--- src/rtl/gamepad_pkg.sv ---
// Shared definitions for the Arduino pad bridge receiver: button code values
// and the debounce FSM state encoding.
package gamepad_pkg;

    localparam int unsigned CODE_NONE     = 0;
    localparam int unsigned CODE_CIRCLE   = 1;
    localparam int unsigned CODE_CROSS    = 2;
    localparam int unsigned CODE_SQUARE   = 3;
    localparam int unsigned CODE_TRIANGLE = 4;
    localparam int unsigned CODE_LEFT     = 5;
    localparam int unsigned CODE_RIGHT    = 6;
    localparam int unsigned CODE_UP       = 7;
    localparam int unsigned CODE_DOWN     = 8;
    localparam int unsigned CODE_R1       = 9;
    localparam int unsigned CODE_START    = 10;

    typedef enum logic [1:0] {
        ST_IDLE,
        ST_SETTLE,
        ST_LOCKED
    } rx_state_e;

    function automatic int unsigned max_u(input int unsigned a, input int unsigned b);
        return (a > b) ? a : b;
    endfunction

endpackage

--- src/rtl/gamepad_debounce.sv ---
// Synchronises the raw code/select pins and accepts a pair once it has been
// stable for STABLE_CYCLES cycles. Exposes `locked` when PAD_AUTOREPEAT_EN is defined.
module gamepad_debounce
    import gamepad_pkg::*;
#(
    parameter int unsigned CODE_W        = 4,
    parameter int unsigned SEL_W         = 1,
    parameter int unsigned STABLE_CYCLES = 4,
    parameter int unsigned CNT_W         = 3
) (
    input  logic              clock,
    input  logic              reset,
    input  logic [CODE_W-1:0] gpio_code,
    input  logic [SEL_W-1:0]  gpio_sel,
    output logic              accept_stb,
`ifdef PAD_AUTOREPEAT_EN
    output logic              locked,
`endif
    output logic [CODE_W-1:0] pair_code,
    output logic [SEL_W-1:0]  pair_sel
);

    logic [CODE_W-1:0] sync1_code_q, sync1_code_d, s_code_q, s_code_d;
    logic [SEL_W-1:0]  sync1_sel_q, sync1_sel_d, s_sel_q, s_sel_d;
    logic [CODE_W-1:0] pend_code_q, pend_code_d, acc_code_q, acc_code_d;
    logic [SEL_W-1:0]  pend_sel_q, pend_sel_d, acc_sel_q, acc_sel_d;
    logic [CNT_W-1:0]  cnt_q, cnt_d;
    rx_state_e         state_q, state_d;
    logic              s_ne_pend, s_ne_acc;

    always_ff @(posedge clock or posedge reset) begin
        if (reset) begin
            sync1_code_q <= '0;
            sync1_sel_q  <= '0;
            s_code_q     <= '0;
            s_sel_q      <= '0;
            pend_code_q  <= '0;
            pend_sel_q   <= '0;
            acc_code_q   <= '0;
            acc_sel_q    <= '0;
            cnt_q        <= '0;
            state_q      <= ST_IDLE;
        end else begin
            sync1_code_q <= sync1_code_d;
            sync1_sel_q  <= sync1_sel_d;
            s_code_q     <= s_code_d;
            s_sel_q      <= s_sel_d;
            pend_code_q  <= pend_code_d;
            pend_sel_q   <= pend_sel_d;
            acc_code_q   <= acc_code_d;
            acc_sel_q    <= acc_sel_d;
            cnt_q        <= cnt_d;
            state_q      <= state_d;
        end
    end

    always_comb begin
        sync1_code_d = gpio_code;
        sync1_sel_d  = gpio_sel;
        s_code_d     = sync1_code_q;
        s_sel_d      = sync1_sel_q;
        pend_code_d  = pend_code_q;
        pend_sel_d   = pend_sel_q;
        acc_code_d   = acc_code_q;
        acc_sel_d    = acc_sel_q;
        cnt_d        = cnt_q;
        state_d      = state_q;
        accept_stb   = 1'b0;
        s_ne_pend    = {s_code_q, s_sel_q} != {pend_code_q, pend_sel_q};
        s_ne_acc     = {s_code_q, s_sel_q} != {acc_code_q, acc_sel_q};

        case (state_q)
            ST_IDLE, ST_LOCKED: begin
                if (s_ne_acc) begin
                    state_d     = ST_SETTLE;
                    cnt_d       = '0;
                    pend_code_d = s_code_q;
                    pend_sel_d  = s_sel_q;
                end
            end
            ST_SETTLE: begin
                if (s_ne_pend) begin
                    cnt_d       = '0;
                    pend_code_d = s_code_q;
                    pend_sel_d  = s_sel_q;
                end else if (cnt_q == CNT_W'(STABLE_CYCLES - 1)) begin
                    // A pair that settles back onto the accepted one locks silently.
                    state_d    = ST_LOCKED;
                    acc_code_d = pend_code_q;
                    acc_sel_d  = pend_sel_q;
                    accept_stb = {pend_code_q, pend_sel_q} != {acc_code_q, acc_sel_q};
                end else if (cnt_q != '1) begin
                    cnt_d = cnt_q + 1'b1;
                end
            end
            default: state_d = ST_IDLE;
        endcase
    end

    assign pair_code = pend_code_q;
    assign pair_sel  = pend_sel_q;
`ifdef PAD_AUTOREPEAT_EN
    assign locked    = (state_q == ST_LOCKED);
`endif

endmodule

--- src/rtl/gamepad_rx.sv ---
// Multi-channel pad receiver: decodes debounced code/select pairs into one-hot
// button vectors with press/release/error pulses. Auto-repeat via PAD_AUTOREPEAT_EN.
// `release` is a reserved word, so that output is named release_pulse.
module gamepad_rx
    import gamepad_pkg::*;
#(
    parameter int unsigned NUM_CH        = 2,
    parameter int unsigned NUM_BTN       = 10,
    parameter int unsigned CODE_W        = 4,
    parameter int unsigned STABLE_CYCLES = 500000,
    parameter int unsigned REPEAT_CYCLES = 5000000,
    localparam int unsigned SEL_W        = (NUM_CH > 1) ? $clog2(NUM_CH) : 1
) (
    input  logic                      clock,
    input  logic                      reset,
    input  logic [CODE_W-1:0]         gpio_code,
    input  logic [SEL_W-1:0]          gpio_sel,
    output logic [NUM_CH*NUM_BTN-1:0] btn,
    output logic [NUM_CH-1:0]         press,
    output logic [NUM_CH-1:0]         release_pulse,
    output logic                      err_code
);

`ifdef PAD_AUTOREPEAT_EN
    localparam int unsigned CNT_W = $clog2(max_u(STABLE_CYCLES, REPEAT_CYCLES)) + 1;
`else
    localparam int unsigned CNT_W = $clog2(STABLE_CYCLES) + 1;
`endif

    if (STABLE_CYCLES < 2) begin : g_chk_stable
        $error("STABLE_CYCLES must be at least 2");
    end
    if ((1 << CODE_W) <= NUM_BTN) begin : g_chk_code_w
        $error("CODE_W too narrow for NUM_BTN");
    end
    if (REPEAT_CYCLES < 1) begin : g_chk_repeat
        $error("REPEAT_CYCLES must be at least 1");
    end

    logic                      accept_stb;
    logic [CODE_W-1:0]         pair_code;
    logic [SEL_W-1:0]          pair_sel;
    logic [NUM_CH*NUM_BTN-1:0] btn_q, btn_d;
    logic [NUM_CH-1:0]         press_q, press_d, release_q, release_d;
    logic                      err_q, err_d;
    logic                      code_ok, sel_ok;
    logic [NUM_BTN-1:0]        onehot;

`ifdef PAD_AUTOREPEAT_EN
    logic             locked;
    logic [CNT_W-1:0] rpt_q, rpt_d;
`endif

    gamepad_debounce #(
        .CODE_W       (CODE_W),
        .SEL_W        (SEL_W),
        .STABLE_CYCLES(STABLE_CYCLES),
        .CNT_W        (CNT_W)
    ) u_debounce (
        .clock     (clock),
        .reset     (reset),
        .gpio_code (gpio_code),
        .gpio_sel  (gpio_sel),
        .accept_stb(accept_stb),
`ifdef PAD_AUTOREPEAT_EN
        .locked    (locked),
`endif
        .pair_code (pair_code),
        .pair_sel  (pair_sel)
    );

    always_ff @(posedge clock or posedge reset) begin
        if (reset) begin
            btn_q     <= '0;
            press_q   <= '0;
            release_q <= '0;
            err_q     <= 1'b0;
        end else begin
            btn_q     <= btn_d;
            press_q   <= press_d;
            release_q <= release_d;
            err_q     <= err_d;
        end
    end

    always_comb begin
        btn_d     = btn_q;
        press_d   = '0;
        release_d = '0;
        err_d     = 1'b0;
        code_ok   = 32'(pair_code) <= NUM_BTN;
        sel_ok    = 32'(pair_sel) < NUM_CH;
        onehot    = NUM_BTN'(1) << (pair_code - CODE_W'(1));

        if (accept_stb) begin
            if (!sel_ok || !code_ok) begin
                err_d = 1'b1;
            end else if (pair_code == CODE_W'(CODE_NONE)) begin
                btn_d = '0;
                for (int unsigned c = 0; c < NUM_CH; c++) begin
                    release_d[c] = |btn_q[c*NUM_BTN +: NUM_BTN];
                end
            end else begin
                for (int unsigned c = 0; c < NUM_CH; c++) begin
                    if (32'(pair_sel) == c) begin
                        btn_d[c*NUM_BTN +: NUM_BTN] = onehot;
                        press_d[c] = btn_q[c*NUM_BTN +: NUM_BTN] != onehot;
                    end
                end
            end
        end

`ifdef PAD_AUTOREPEAT_EN
        // Repeat phase runs only while locked on a valid button; acceptance restarts it.
        rpt_d = '0;
        if (!accept_stb && locked && sel_ok && code_ok && pair_code != CODE_W'(CODE_NONE)) begin
            if (rpt_q == CNT_W'(REPEAT_CYCLES - 1)) begin
                for (int unsigned c = 0; c < NUM_CH; c++) begin
                    if (32'(pair_sel) == c) begin
                        press_d[c] = 1'b1;
                    end
                end
            end else begin
                rpt_d = rpt_q + 1'b1;
            end
        end
`endif
    end

`ifdef PAD_AUTOREPEAT_EN
    always_ff @(posedge clock or posedge reset) begin
        if (reset) begin
            rpt_q <= '0;
        end else begin
            rpt_q <= rpt_d;
        end
    end
`endif

    assign btn           = btn_q;
    assign press         = press_q;
    assign release_pulse = release_q;
    assign err_code      = err_q;

endmodule

--- config.mk ---
export PLATFORM = asap7
export DESIGN_NAME = gamepad_rx
export DESIGN_NICKNAME = d
export VERILOG_FILES = /design/src/rtl/gamepad_pkg.sv /design/src/rtl/gamepad_debounce.sv /design/src/rtl/gamepad_rx.sv
export SDC_FILE = /design/constraint.sdc
export NUM_CORES = 1
export LEC_CHECK = 0
export BUFFER_PORTS_ARGS = -buffer_cell BUFx4_ASAP7_75t_R
export CAP_MARGIN = 10
export CORE_UTILIZATION = 30
export CORNER = BC
export CTS_CLUSTER_DIAMETER = 50
export CTS_CLUSTER_SIZE = 12
export DETAILED_ROUTE_END_ITERATION = 10
export SLEW_MARGIN = 20
export SYNTH_ARGS = -nofsm -noshare
export SYNTH_HDL_FRONTEND = slang
export SYNTH_SLANG_ARGS = --single-unit
--- constraint.sdc ---
# times in ps, capacitances in fF
create_clock -name clock -period 400 [get_ports clock]
set_clock_uncertainty 10 [all_clocks]
set_input_delay 40 -clock clock [delete_from_list [all_inputs] [get_ports clock]]
set_output_delay 40 -clock clock [all_outputs]
set_load 2 [all_outputs]
Yosys cells after proc, flatten, opt, wreduce, memory -nomap -nowiden
Cells that the tools add are included.
{"block": "op_classes", "add_sub_neg": 2, "magnitude_cmp": 1, "eq_ne": 16, "n_shift": 1, "muxes": 31, "bitwise": 1, "n_reduce_logical": 13}
{"op": "$mux 20", "n": 5}
{"op": "$pmux 20 s2", "n": 1}
{"op": "$add 20x1->20 const B", "n": 1}
{"op": "$eq 20x19->1 const B", "n": 1}
{"op": "$mux 10", "n": 2}
{"op": "$ne 10x10->1", "n": 2}
{"op": "$ne 20x20->1 const B", "n": 1}
{"op": "$reduce_or 10->1", "n": 2}
{"op": "$mux 2", "n": 9}
{"op": "$ne 5x5->1", "n": 3}
{"op": "$reduce_and 3->1", "n": 5}
{"op": "$shl 1x4->10 const A", "n": 1}
{"op": "$mux 1", "n": 9}
{"op": "$mux 4", "n": 2}
{"op": "$pmux 4 s2", "n": 1}
{"op": "$ne 2x1->1 const B", "n": 3}
{"op": "$le 4x4->1 const B", "n": 1}
{"op": "$logic_not 4->1", "n": 1}
{"op": "$ne 2x2->1 const B", "n": 2}
{"op": "$pmux 2 s2", "n": 1}
{"op": "$reduce_and 4->1", "n": 1}
{"op": "$reduce_bool 2->1", "n": 2}
{"op": "$sub 4x1->4 const B", "n": 1}
{"op": "$ne 3x1->1 const B", "n": 1}
{"op": "other kinds (7)", "n": 7}
{"block": "word_totals", "regBits": 67, "input_bits": 7, "output_inout_bits": 25}

Longest topological paths before layout
Gate-level depths: netlist of the first run.
{"block": "depth", "ltp_word": 7, "mapped_depth": 9, "ltp_nobuf": 6}

Hierarchy
A second synthesis of the first run with hierarchy kept.
{"block": "hier_totals", "hier_cells": 465, "hier_area_um2": 64.546}
{"module": "gamepad_debounce", "n_inst": 1, "cells_each": 260, "area_per_inst_um2": 37.310}
{"module": "gamepad_rx", "n_inst": 1, "cells_each": 205, "area_per_inst_um2": 27.235}

Worst setup path after synthesis of the first run
OpenSTA, ideal clock, no wires.
{"block": "synth_path", "path_type": "register to register", "startpoint": "reg u_debounce.s_code_q[2]", "endpoint": "reg u_debounce.cnt_q[12]", "arrival_ps": 202.9, "t_required_ps": 374.5, "path_slack_ps": 171.6, "path_stages_with_launch": 8, "synth_period_minus_slack_ps": 228.4, "path_cell_list": "DFFASRHQNx1 > XOR2x2 > OR4x1 > OR3x1 > NAND2x2 > BUFx4f > AOI221x1 > OAI21x1"}
{"block": "synth_between", "elab_chain_cells": 3}
{"item": "start: declaration", "line_no": "gamepad_debounce.sv:23", "rtl": "logic [CODE_W-1:0] sync1_code_q, sync1_code_d, s_code_q, s_code_d;"}
{"item": "start signal: assignment", "line_no": "gamepad_debounce.sv:46", "rtl": "s_code_q <= s_code_d;"}
{"item": "$ne 5x5->1, on equally long branches", "line_no": "gamepad_debounce.sv:69, gamepad_debounce.sv:70"}
{"item": "$ne 3x2->1 (no source line) (tied with other cells)"}
{"item": "$reduce_and 4->1 (no source line) / $pmux 20 s2 (equally long branches)"}
{"item": "end signal: assignment", "line_no": "gamepad_debounce.sv:52", "rtl": "cnt_q <= cnt_d;"}
{"item": "end: declaration", "line_no": "gamepad_debounce.sv:27", "rtl": "logic [CNT_W-1:0] cnt_q, cnt_d;"}
Several ways; a longest one is shown, not always the timed one.
A chain may end at the register's enable or synchronous reset.

Worst setup path after layout of the first run
{"block": "layout_path", "startpoint": "reg u_debounce.pend_code_q[0], in the netlist u_debounce.pair_code[0]", "endpoint": "reg btn_q[8], in the netlist btn[8]"}
{"block": "layout_between", "elab_chain_cells": 5}
{"item": "start: declaration", "line_no": "gamepad_debounce.sv:25", "rtl": "logic [CODE_W-1:0] pend_code_q, pend_code_d, acc_code_q, acc_code_d;"}
{"item": "start signal: assignment", "line_no": "gamepad_debounce.sv:48", "rtl": "pend_code_q <= pend_code_d;"}
{"item": "branches (longest 5 deep; another with $sub 4x1->4)"}
{"item": "end signal: assignment", "line_no": "gamepad_rx.sv:79", "rtl": "btn_q <= btn_d;"}
{"item": "end: declaration", "line_no": "gamepad_rx.sv:43", "rtl": "logic [NUM_CH*NUM_BTN-1:0] btn_q, btn_d;"}
Several ways; the timed one is not identified. The select of a mux whose other input is x is not followed.

==> results of run 1 <==
## layer usage
layer,GRT usage,vias to the layer above
M1,-,1566
M2,0.1319,2361
M3,0.1124,230
M4,0.01106,39
M5,0.02280,0
M6,0,0
M7,0,-
## layout by cell type (no fill, tap or decap), types with 8 or more instances in the layout
cell         synthesis  final
AND3x1              22     22
AND4x1              23     23
AO21x1              10     10
AO221x1              8      8
BUFx2               10     10
BUFx4                0     40
DFFASRHQNx1         67     67
INVx1               63     62
NAND2x1             31     31
NOR2x1              11     11
OA21x2              32     32
OAI21x1             10     10
OR3x1               17     17
OR4x1               11     11
TIEHIx1              1     67
XNOR2x2             16     16
XOR2x2              11     11
## synthesized netlist by cell type (all sizes together)
cell type | count | area share
DFFASRHQN | 67 | 0.42
AO221 | 8 | 0.019
TIEHI | 1 | 0.00073
AOI22 | 1 | 0.0024
AOI21 | 5 | 0.0097
NAND3 | 3 | 0.0080
BUF | 22 | 0.038
NOR2 | 11 | 0.016
AND2 | 5 | 0.0082
AOI221 | 5 | 0.017
NOR3 | 1 | 0.0027
OAI21 | 10 | 0.019
AO21 | 16 | 0.025
AO33 | 1 | 0.0024
AND3 | 23 | 0.035
XOR2 | 11 | 0.029
AOI211 | 5 | 0.015
OA211 | 2 | 0.0039
AO22 | 3 | 0.0068
OR5 | 7 | 0.014
XNOR2 | 18 | 0.048
AND4 | 23 | 0.039
OA31 | 1 | 0.0036
AND5 | 3 | 0.012
OR3 | 17 | 0.025
OR2 | 5 | 0.0073
INV | 63 | 0.046
AO31 | 1 | 0.0039
OA21 | 32 | 0.054
OR4 | 11 | 0.019
NAND2 | 33 | 0.050
## flip-flops by register name (all words and copies together) (netlist names), 2 cells and up
register and flops:
btn 20, release_pulse 2, u_debounce.state_q 2, press 2, u_debounce.acc_code_q 4, u_debounce.s_code_q 4
u_debounce.s_code_d 4, u_debounce.cnt_q 20, u_debounce.pair_code 4
## cell families (layout without fill, tap and decap cells)
logic type             after synthesis  count (layout)
flip-flops                          67              67
XOR/XNOR                            29              29
AND/OR/NAND/NOR                    142             142
buffers and inverters               85             125
AO/OA/AOI/OAI                       90              90
other                                1              67
## critical path, cell delays in order, from the launching register on
cell         delay, ps
DFFASRHQNx1         40
BUFx3               25
XNOR2x2             27
AND5x2              31
NAND2x2             22
OR5x1               80
NAND2x1             22
OA21x2              18
## repair_timing
item | 4_1_cts | 5_1_grt
setup endpoints to repair | 0 | 0
gates resized for setup | 0 | 0
hold buffers | 10 | 0
hold endpoints to repair | 5 | 0
## path summary, 6_finish.rpt
kind                                               from                     end  slack, ps  cells after the start
worst max-delay path            u_debounce.pair_code[0]                  btn[8]        100                      7
worst min-delay path                       gpio_code[1]  u_debounce.s_code_d[1]          9                      3
worst max register to register  u_debounce.pair_code[0]                  btn[8]        100                      7
worst min register to register   u_debounce.s_code_d[3]  u_debounce.s_code_q[3]         21                      1
max in group asynchronous                         reset                 btn[11]        303                      2
min in group asynchronous                         reset  u_debounce.s_code_d[0]         41                      2
## report_power, final
| group | switching [mW] | leakage [nW] | internal, mW |
|---|---|---|---|
| Clock | 0.0926 | 1.71 | 0.123 |
| Sequential | 0.00628 | 6.98 | 0.158 |
| Combinational | 0.0429 | 28.1 | 0.0312 |
| Total | 0.142 | 36.8 | 0.313 |
## area by class of cell
type / count / share of cell area
Clock buffer: 14 / 0.02717
Clock inverter: 2 / 0.002281
Tie cell: 67 / 0.04168
Sequential cell: 67 / 0.3613
Inverter: 63 / 0.03940
Multi-Input combinational cell: 261 / 0.4235
Timing Repair Buffer: 46 / 0.06159
Tap cell: 104 / 0.04314
## per-stage QoR
step / util / setup slack [ps]
floorplan: - / 171.6
global placement: 0.3411 / 108.2
detailed placement: 0.3411 / 104.2
CTS: 0.3553 / 99.60
global route: 0.3553 / 87.85
finish: 0.3553 / 99.93
==> flow_metrics.env, run 1 <==
export IMPL_slew_headroom=0.3216
export IMPL_clock_path_buffers=2
export IMPL_cts_max_level=3
export IMPL_drv_cap=0
export IMPL_worst_hold_path_type="input port to flop"
export IMPL_crit_type="flop to flop"
export IMPL_track_usage=0.05686
export IMPL_synth_yosys_seq_area_share=0.4216
export IMPL_cp_data_arrival_time_ps=323
export IMPL_top_layer="M5"
export IMPL_postPlaceCellArea_um2=67.51
export IMPL_first_pass_iters=5
export IMPL_postLayoutCellArea_um2=70.30
export IMPL_layout_drive_gt1_share=0.2865
export IMPL_crit_path_end_kind="flop"
export IMPL_ant_nets=0
export IMPL_die_area_um2=261.5
export IMPL_setup_violations=0
export IMPL_multiInputGateArea_um2=29.77
export IMPL_drt_iter0_drc=120
export IMPL_min_period_ps=300.1
export IMPL_clock_sinks=67
export IMPL_clock_latency_ps=47
export IMPL_yosys_area_share_xor_xnor=0.07769
export IMPL_grt_max_degree=68
export IMPL_vdd_drop_max_v=0.001819
export IMPL_synthSimpleGateAreaFrac=0.2348
export IMPL_yosysWarnings=1
export IMPL_num_vias=4196
export IMPL_start_util=0.3045
export IMPL_cts_tree="done"
export IMPL_outcome="finished clean"
export IMPL_fin_nets=522
export IMPL_synth_adder_area_share=0
export IMPL_dr_wl_m3_um=599
export IMPL_rsz0062_at_grt="false"
export IMPL_wl_m4_um=93
export IMPL_worst_hold_slack_ps=9.038
export IMPL_max_freq_ghz=3.333
export IMPL_die_h_um=16.17
export IMPL_grt_pass1_wl_mm=1.910
export IMPL_via_per_inst=6.724
export IMPL_required_ps=423
export IMPL_placed_cells=598
export IMPL_critPathLaunchType="flop"
export IMPL_synth_seq_cells=67
export IMPL_postCtsSetupBuffers=0
export IMPL_syn_instance_count=414
export IMPL_wl_m2_um=471
export IMPL_synth_compound_area_frac=0.1818
export IMPL_core_um2=197.9
export IMPL_min_period_over_period=0.7502
export IMPL_path_clk_slew_ps=17
export IMPL_num_rows=52
export IMPL_tns_ps=0
export IMPL_cp_max_fo=20
export IMPL_fill_cells=950
export IMPL_syn_area_um2=60.25
export IMPL_dpl_hpwl_um=854.4
export IMPL_worstMarginPinSlew_ps=217.1
export IMPL_finalPower_mw=0.4545
export IMPL_register_area_um2=25.40
export IMPL_gp_congestion=0.5650
export IMPL_syn_area_per_cell_um2=0.1455
export IMPL_die_w_um=16.17
export IMPL_hold_violations=0
export IMPL_leakage_nw=36.82
export IMPL_cts_root_buf="BUFx4"
export IMPL_cts_buffers=9
export IMPL_num_antenna_cells=0
export IMPL_ios=32
export IMPL_gr_total_overflow=0
export IMPL_synthDistinctLibCells=42
export IMPL_final_cells=624
export IMPL_wire_per_inst_um=1.928
export IMPL_synthToLayoutAreaGrowth_pct=16.70
export IMPL_io_buffers=31
export IMPL_slew_viol_final=0
export IMPL_synth_comb_area_leader="simple AND/OR/NAND/NOR gates"
export IMPL_p_per_area_mw_per_mm2=6465
export IMPL_grt_pass1_vias=3810
export IMPL_wl_mm=1.203
export IMPL_drc=0
Note: power is estimated with default switching activity, not from simulation.
==> run 2, diff against run 1 <==
==> constraint.sdc (replaced) <==
# times in ps, capacitances in fF
create_clock -name clock -period 260 [get_ports clock]
set_clock_uncertainty 10 [all_clocks]
set_input_delay 26 -clock clock [delete_from_list [all_inputs] [get_ports clock]]
set_output_delay 26 -clock clock [all_outputs]
set_load 2 [all_outputs]
==> run 2 against run 1 <==
Compared with the run above:
- the flow now finishes with violations (hold timing)
- global-route usage about the same
- count of clock-buffer cells in the layout decreased by 1
- combinational power grew 68%
- clock power rose by 38%
- flip-flop and latch count is the same
- hold slack lost 9.9 ps
- register-to-register slack lost 86 ps
- first-iteration DRC count rose by 1.7%
- non-clock buffer count is 24 higher
- wire length decreased by 0.58%
- power grew 49%
- critical path type unchanged
- largest power group unchanged
==> flow_metrics.env, run 2 (synthesis gave the netlist of run 1 again) <==
export IMPL_outcome="finished, violations left"
export IMPL_violations="hold timing"
export IMPL_leakage_nw=39.27
export IMPL_slew_headroom=0.7173
export IMPL_die_area_um2=261.5
export IMPL_grt_max_degree=43
export IMPL_drt_iter0_drc=122
export IMPL_min_period_over_period=0.9451
export IMPL_die_w_um=16.17
export IMPL_p_int_mw=0.4543
export IMPL_fin_nets=546
export IMPL_critPathMaxStageDelay_ps=51
export IMPL_path_clk_slew_ps=17
export IMPL_min_period_ps=245.7
export IMPL_layout_common_cells="DFFASRHQNx1, TIEHIx1, INVx1"
export IMPL_grt_pass1_vias=3912
export IMPL_required_ps=284
export IMPL_register_area_um2=25.40
export IMPL_synthToLayoutAreaGrowth_pct=19.99
export IMPL_rsz0062_at_grt="false"
export IMPL_start_util=0.3045
export IMPL_tns_ps=0
export IMPL_cp_data_arrival_time_ps=269
export IMPL_crit_chain="NOR2x1, AND5x2, AND3x1, AO31x2, AOI221x1, OAI21x1"
export IMPL_reg2reg_to="u_debounce.cnt_q[12]"
export IMPL_cp_slowest_cell="DFFASRHQNx1"
export IMPL_layout_drive_gt1_share=0.3180
export IMPL_core_um2=197.9
export IMPL_clkPwrFrac=0.441
export IMPL_hold_violations=1
export IMPL_cts_root_buf="BUFx4"
export IMPL_via_per_inst=6.512
export IMPL_gp_congestion=0.5460
export IMPL_drc=0
export IMPL_r2r_cells=6
export IMPL_cts_resized_gates=0
export IMPL_switchingPower_mw=0.2217
export IMPL_endpoint="u_debounce.cnt_q[12]"
export IMPL_multiInputGateArea_um2=29.77
export IMPL_postCtsSetupBuffers=0
export IMPL_first_pass_iters=4
export IMPL_ant_nets=0
export IMPL_cp_max_fo=19
export IMPL_track_usage=0.05681
export IMPL_clock_path_buffers=2
export IMPL_worst_hold_path_type="input port to asynchronous set/reset pin"
export IMPL_die_h_um=16.17
export IMPL_dpl_hpwl_um=892.2
export IMPL_cts_tree="done"
export IMPL_gr_total_overflow=0
export IMPL_worstMarginPinSlew_ps=90.47
export IMPL_ios=32
export IMPL_max_freq_ghz=4.070
export IMPL_crit_type="flop to flop"
export IMPL_critPathLaunch="u_debounce.cnt_q[18]"
export IMPL_worst_hold_slack_ps=-0.8637
export IMPL_critPathLaunchType="flop"
export IMPL_wl_mm=1.196
export IMPL_swShare=0.3279
export IMPL_crit_path_end_kind="flop"
export IMPL_wire_per_inst_um=1.846
export IMPL_slew_viol_final=0
export IMPL_clock_sinks=67
export IMPL_fill_cells=970
export IMPL_r2r_slack_ps=14
export IMPL_cts_buffers=9
export IMPL_power_frac_comb=0.186
export IMPL_grt_pass1_wl_mm=1.920
export IMPL_num_rows=52
export IMPL_io_buffers=31
export IMPL_cts_hold_buf=16
export IMPL_num_antenna_cells=0
export IMPL_cts_max_level=3
export IMPL_setup_violations=0
export IMPL_num_vias=4220
export IMPL_p_per_area_mw_per_mm2=9352
export IMPL_pwr_share_seq=0.374
export IMPL_vdd_drop_max_v=0.002905
export IMPL_r2r_start="u_debounce.cnt_q[18]"
export IMPL_clock_latency_ps=48
export IMPL_drv_cap=0
[run 2: cell types whose count changed in the layout (fill, tap and decap cells not counted)]
cell,change
BUFx12,-1
BUFx2,+7
BUFx3,+14
BUFx6f,+4
BUFx8,-1
INVx3,+1
[run 2: layer usage]
layer,global-route usage,up-vias,wire length (um)
M1,-,1613,-
M2,0.1307,2393,478
M3,0.1125,183,596
M4,0.01330,31,87
M5,0.02141,0,34
M6,0,0,0
M7,0,-,0
[run 2: worst min path at each step]
| stage | start | to | slack, ps | cells past startpoint |
|---|---|---|---|---|
| after floorplan | gpio_code[0] | u_debounce.s_code_d[0] | 6 | 0 |
| after global placement | u_debounce.s_sel_d | u_debounce.s_sel_q | 21 | 1 |
| after detailed placement | u_debounce.s_code_d[0] | u_debounce.s_code_q[0] | 21 | 1 |
| after CTS | reset | u_debounce.s_code_d[0] | 0.5 | 3 |
| after global routing | reset | u_debounce.s_sel_q | 2 | 3 |
| final | reset | u_debounce.s_code_d[0] | -0.9 | 3 |
[run 2: power by group through the flow]
stage / Clock [mW] / Sequential (mW) / Combinational [mW]
after floorplan: 0 / 0.258 / 0.102
after detailed placement: 0 / 0.259 / 0.120
after global routing: 0.315 / 0.253 / 0.132
after global placement: 0 / 0.259 / 0.120
final: 0.298 / 0.253 / 0.125
after CTS: 0.303 / 0.253 / 0.125
[run 2: area by class of cell]
type                            count  share of cell area
Multi-Input combinational cell    261              0.4119
Sequential cell                    67              0.3514
Timing Repair Buffer               70             0.09096
Tap cell                          104             0.04195
Tie cell                           67             0.04054
Inverter                           63             0.03832
Clock buffer                       13             0.02178
Clock inverter                      3            0.003227
[run 2: critical path, delay by kind of cell, from the launching register on]
family	cells	cell delay, ps
AO/OA/AOI/OAI	3	88
flip-flops	1	51
AND/OR/NAND/NOR	3	80
[run 2: per-stage QoR]
step | cell area (um^2) | utilization | std cells | setup slack [ps] | power (mW)
after floorplan | 63.13 | - | 480 | 31.62 | 0.3601
after global placement | 69.31 | 0.3503 | 616 | 19.01 | 0.3792
after detailed placement | 69.31 | 0.3503 | 616 | 17.06 | 0.3794
after CTS | 72.29 | 0.3653 | 648 | 15.81 | 0.6813
after global routing | 72.29 | 0.3653 | 648 | 8.689 | 0.7001
final | 72.29 | 0.3653 | 648 | 14.27 | 0.6760
==> run 3, diff against run 2 <==
--- a/config.mk
+++ b/config.mk
@@ -7,11 +7,13 @@
 export LEC_CHECK = 0
 export BUFFER_PORTS_ARGS = -buffer_cell BUFx4_ASAP7_75t_R
 export CAP_MARGIN = 10
-export CORE_UTILIZATION = 30
+export CORE_UTILIZATION = 45
 export CORNER = BC
 export CTS_CLUSTER_DIAMETER = 50
 export CTS_CLUSTER_SIZE = 12
 export DETAILED_ROUTE_END_ITERATION = 10
+export PLACE_DENSITY = 0.67
+export SETUP_SLACK_MARGIN = 40.0
 export SLEW_MARGIN = 20
 export SYNTH_ARGS = -nofsm -noshare
 export SYNTH_HDL_FRONTEND = slang
==> run 3 against run 2 <==
Compared with the run above:
- the flow now finishes without violations
- sequential power barely moved
- cell count rose by 2.9%
- register-to-register slack gained 9 ps
- maximum frequency rose by 3.6%
- first-iteration DRC count fell by 25%
- die area down 30%
- non-clock buffer count is 39 higher
- sequential share of layout area decreased by 2.0 points
- power increased by 0.93%
- combinational power increased by 17%
- final area is 6.1% higher
- critical path type unchanged
- highest routed layer unchanged
==> flow_metrics.env, run 3 (synthesis gave the netlist of run 1 again) <==
export IMPL_outcome="finished clean"
export IMPL_start_util=0.4619
export IMPL_p_per_area_mw_per_mm2=8900
export IMPL_grt_pass1_vias=4163
export IMPL_layout_drive_gt1_share=0.3894
export IMPL_cts_root_buf="BUFx4"
export IMPL_cp_max_fo=10
export IMPL_rsz0062_at_grt="true"
export IMPL_cts_max_level=3
export IMPL_worst_hold_path_type="input port to asynchronous set/reset pin"
export IMPL_grt_max_degree=40
export IMPL_cts_tree="done"
export IMPL_ios=32
export IMPL_min_period_ps=237.1
export IMPL_grt_pass1_wl_mm=2.001
export IMPL_num_vias=4530
export IMPL_final_cells=667
export IMPL_tns_ps=0
export IMPL_cp_data_arrival_time_ps=260
export IMPL_via_per_inst=6.792
export IMPL_drc=0
export IMPL_worst_hold_slack_ps=7.609
export IMPL_drt_iter0_drc=92
export IMPL_gr_total_overflow=0
export IMPL_slew_headroom=0.5701
export IMPL_worstMarginPinSlew_ps=137.6
export IMPL_setup_ws_ps=22.89
export IMPL_die_h_um=13.57
export IMPL_synthToLayoutAreaGrowth_pct=27.25
export IMPL_required_ps=283
export IMPL_wire_per_inst_um=1.913
export IMPL_setup_violations=0
export IMPL_max_freq_ghz=4.217
export IMPL_register_area_um2=25.40
export IMPL_first_pass_iters=4
export IMPL_dp_worst_setup_slack_ps=14.71
export IMPL_fill_cells=685
export IMPL_core_um2=130.4
export IMPL_placed_cells=591
export IMPL_hold_violations=0
export IMPL_clock_sinks=67
export IMPL_wl_mm=1.276
export IMPL_fin_nets=586
export IMPL_clock_path_buffers=2
export IMPL_dpl_hpwl_um=853.5
export IMPL_gp_congestion=0.5821
export IMPL_io_buffers=31
export IMPL_clock_latency_ps=47
export IMPL_num_antenna_cells=0
export IMPL_die_area_um2=184.1
export IMPL_slew_viol_final=0
export IMPL_ant_nets=0
export IMPL_leakage_nw=45.94
export IMPL_die_w_um=13.57
export IMPL_crit_type="flop to flop"
export IMPL_drv_cap=0
export IMPL_cts_buffers=9
export IMPL_critPathLaunchType="flop"
export IMPL_path_clk_slew_ps=15
export IMPL_multiInputGateArea_um2=30.40
export IMPL_track_usage=0.08593
export IMPL_min_period_over_period=0.9120
export IMPL_finalPower_mw=0.6823
export IMPL_layout_common_cells="DFFASRHQNx1, TIEHIx1, INVx1"
export IMPL_crit_path_end_kind="flop"
export IMPL_num_rows=42
export IMPL_vdd_drop_max_v=0.003640
[run 3: cell count changes in the layout (fill, tap and decap cells not counted), moves of 4 or more]
cell	change
AND4x1	-5
AND4x2	+5
BUFx2	+4
BUFx3	+21
BUFx6f	+13
INVx1	-5
INVx2	+4
[run 3: final timing paths]
path	from	end	slack [ps]	cells past startpoint
setup / recovery	u_debounce.pair_code[2]	btn[9]	23	8
hold / removal	reset	u_debounce.s_code_q[0]	8	3
setup reg to reg	u_debounce.pair_code[2]	btn[9]	23	8
hold reg to reg	u_debounce.s_code_d[3]	u_debounce.s_code_q[3]	20	1
max in group asynchronous	reset	u_debounce.cnt_q[7]	164	4
min in group clock	gpio_code[2]	u_debounce.s_code_d[2]	9	4
[run 3: final cells by class]
type                    count  share of cell area
clock buffers              14             0.02092
tie cells                  67             0.03823
well taps                  84             0.03195
inverters                  63             0.03728
repair buffers            109              0.1428
multi-input cells         262              0.3965
flip-flops and latches     67              0.3313
clock inverters             1           0.0009509
[run 3: what timing repair did]
| item | 4_1_cts | 5_1_grt |
|---|---|---|
| endpoints found under the setup margin | 56 | 56 |
| endpoints found under the hold margin | 7 | 0 |
| hold buffers | 16 | 0 |
| pin swaps | 20 | 29 |
| cloned | 3 | 3 |
| setup buffers | 29 | 10 |
| resized for setup | 24 | 9 |
[run 3: worst max-delay path, stage by stage, from the launching register on]
cell         delay (ps)
DFFASRHQNx1          56
BUFx3                21
XOR2x2               23
OR5x1                18
NAND2x1               9
OR5x1                39
BUFx6f               21
NAND2x1               9
OA21x2               17
[run 3: stage by stage]
| stage | utilization | instance area (um^2) |
|---|---|---|
| 3_3_place_gp | 0.5241 | 68.37 |
| 5_1_grt | 0.5877 | 76.66 |
| 2_1_floorplan | - | 63.20 |
| 3_5_place_dp | 0.5241 | 68.37 |
| 6_report | 0.5877 | 76.66 |
| 4_1_cts | 0.5763 | 75.17 |
[run 3: power breakdown]
group | internal, mW | switching (mW)
Combinational | 0.0721 | 0.0742
Clock | 0.150 | 0.133
Sequential | 0.243 | 0.00848
[run 3: per-layer routing]
layer  routed length [um]  vias to the layer above  share of wire  GRT usage
M5                     36                        0          0.028    0.03055
M6                      0                        0              0          0
M4                    113                       40          0.089    0.01978
M1                      -                     1694              -          -
M2                    489                     2516           0.38     0.2016
M7                      0                        -              0          0
M3                    636                      280           0.50     0.1699
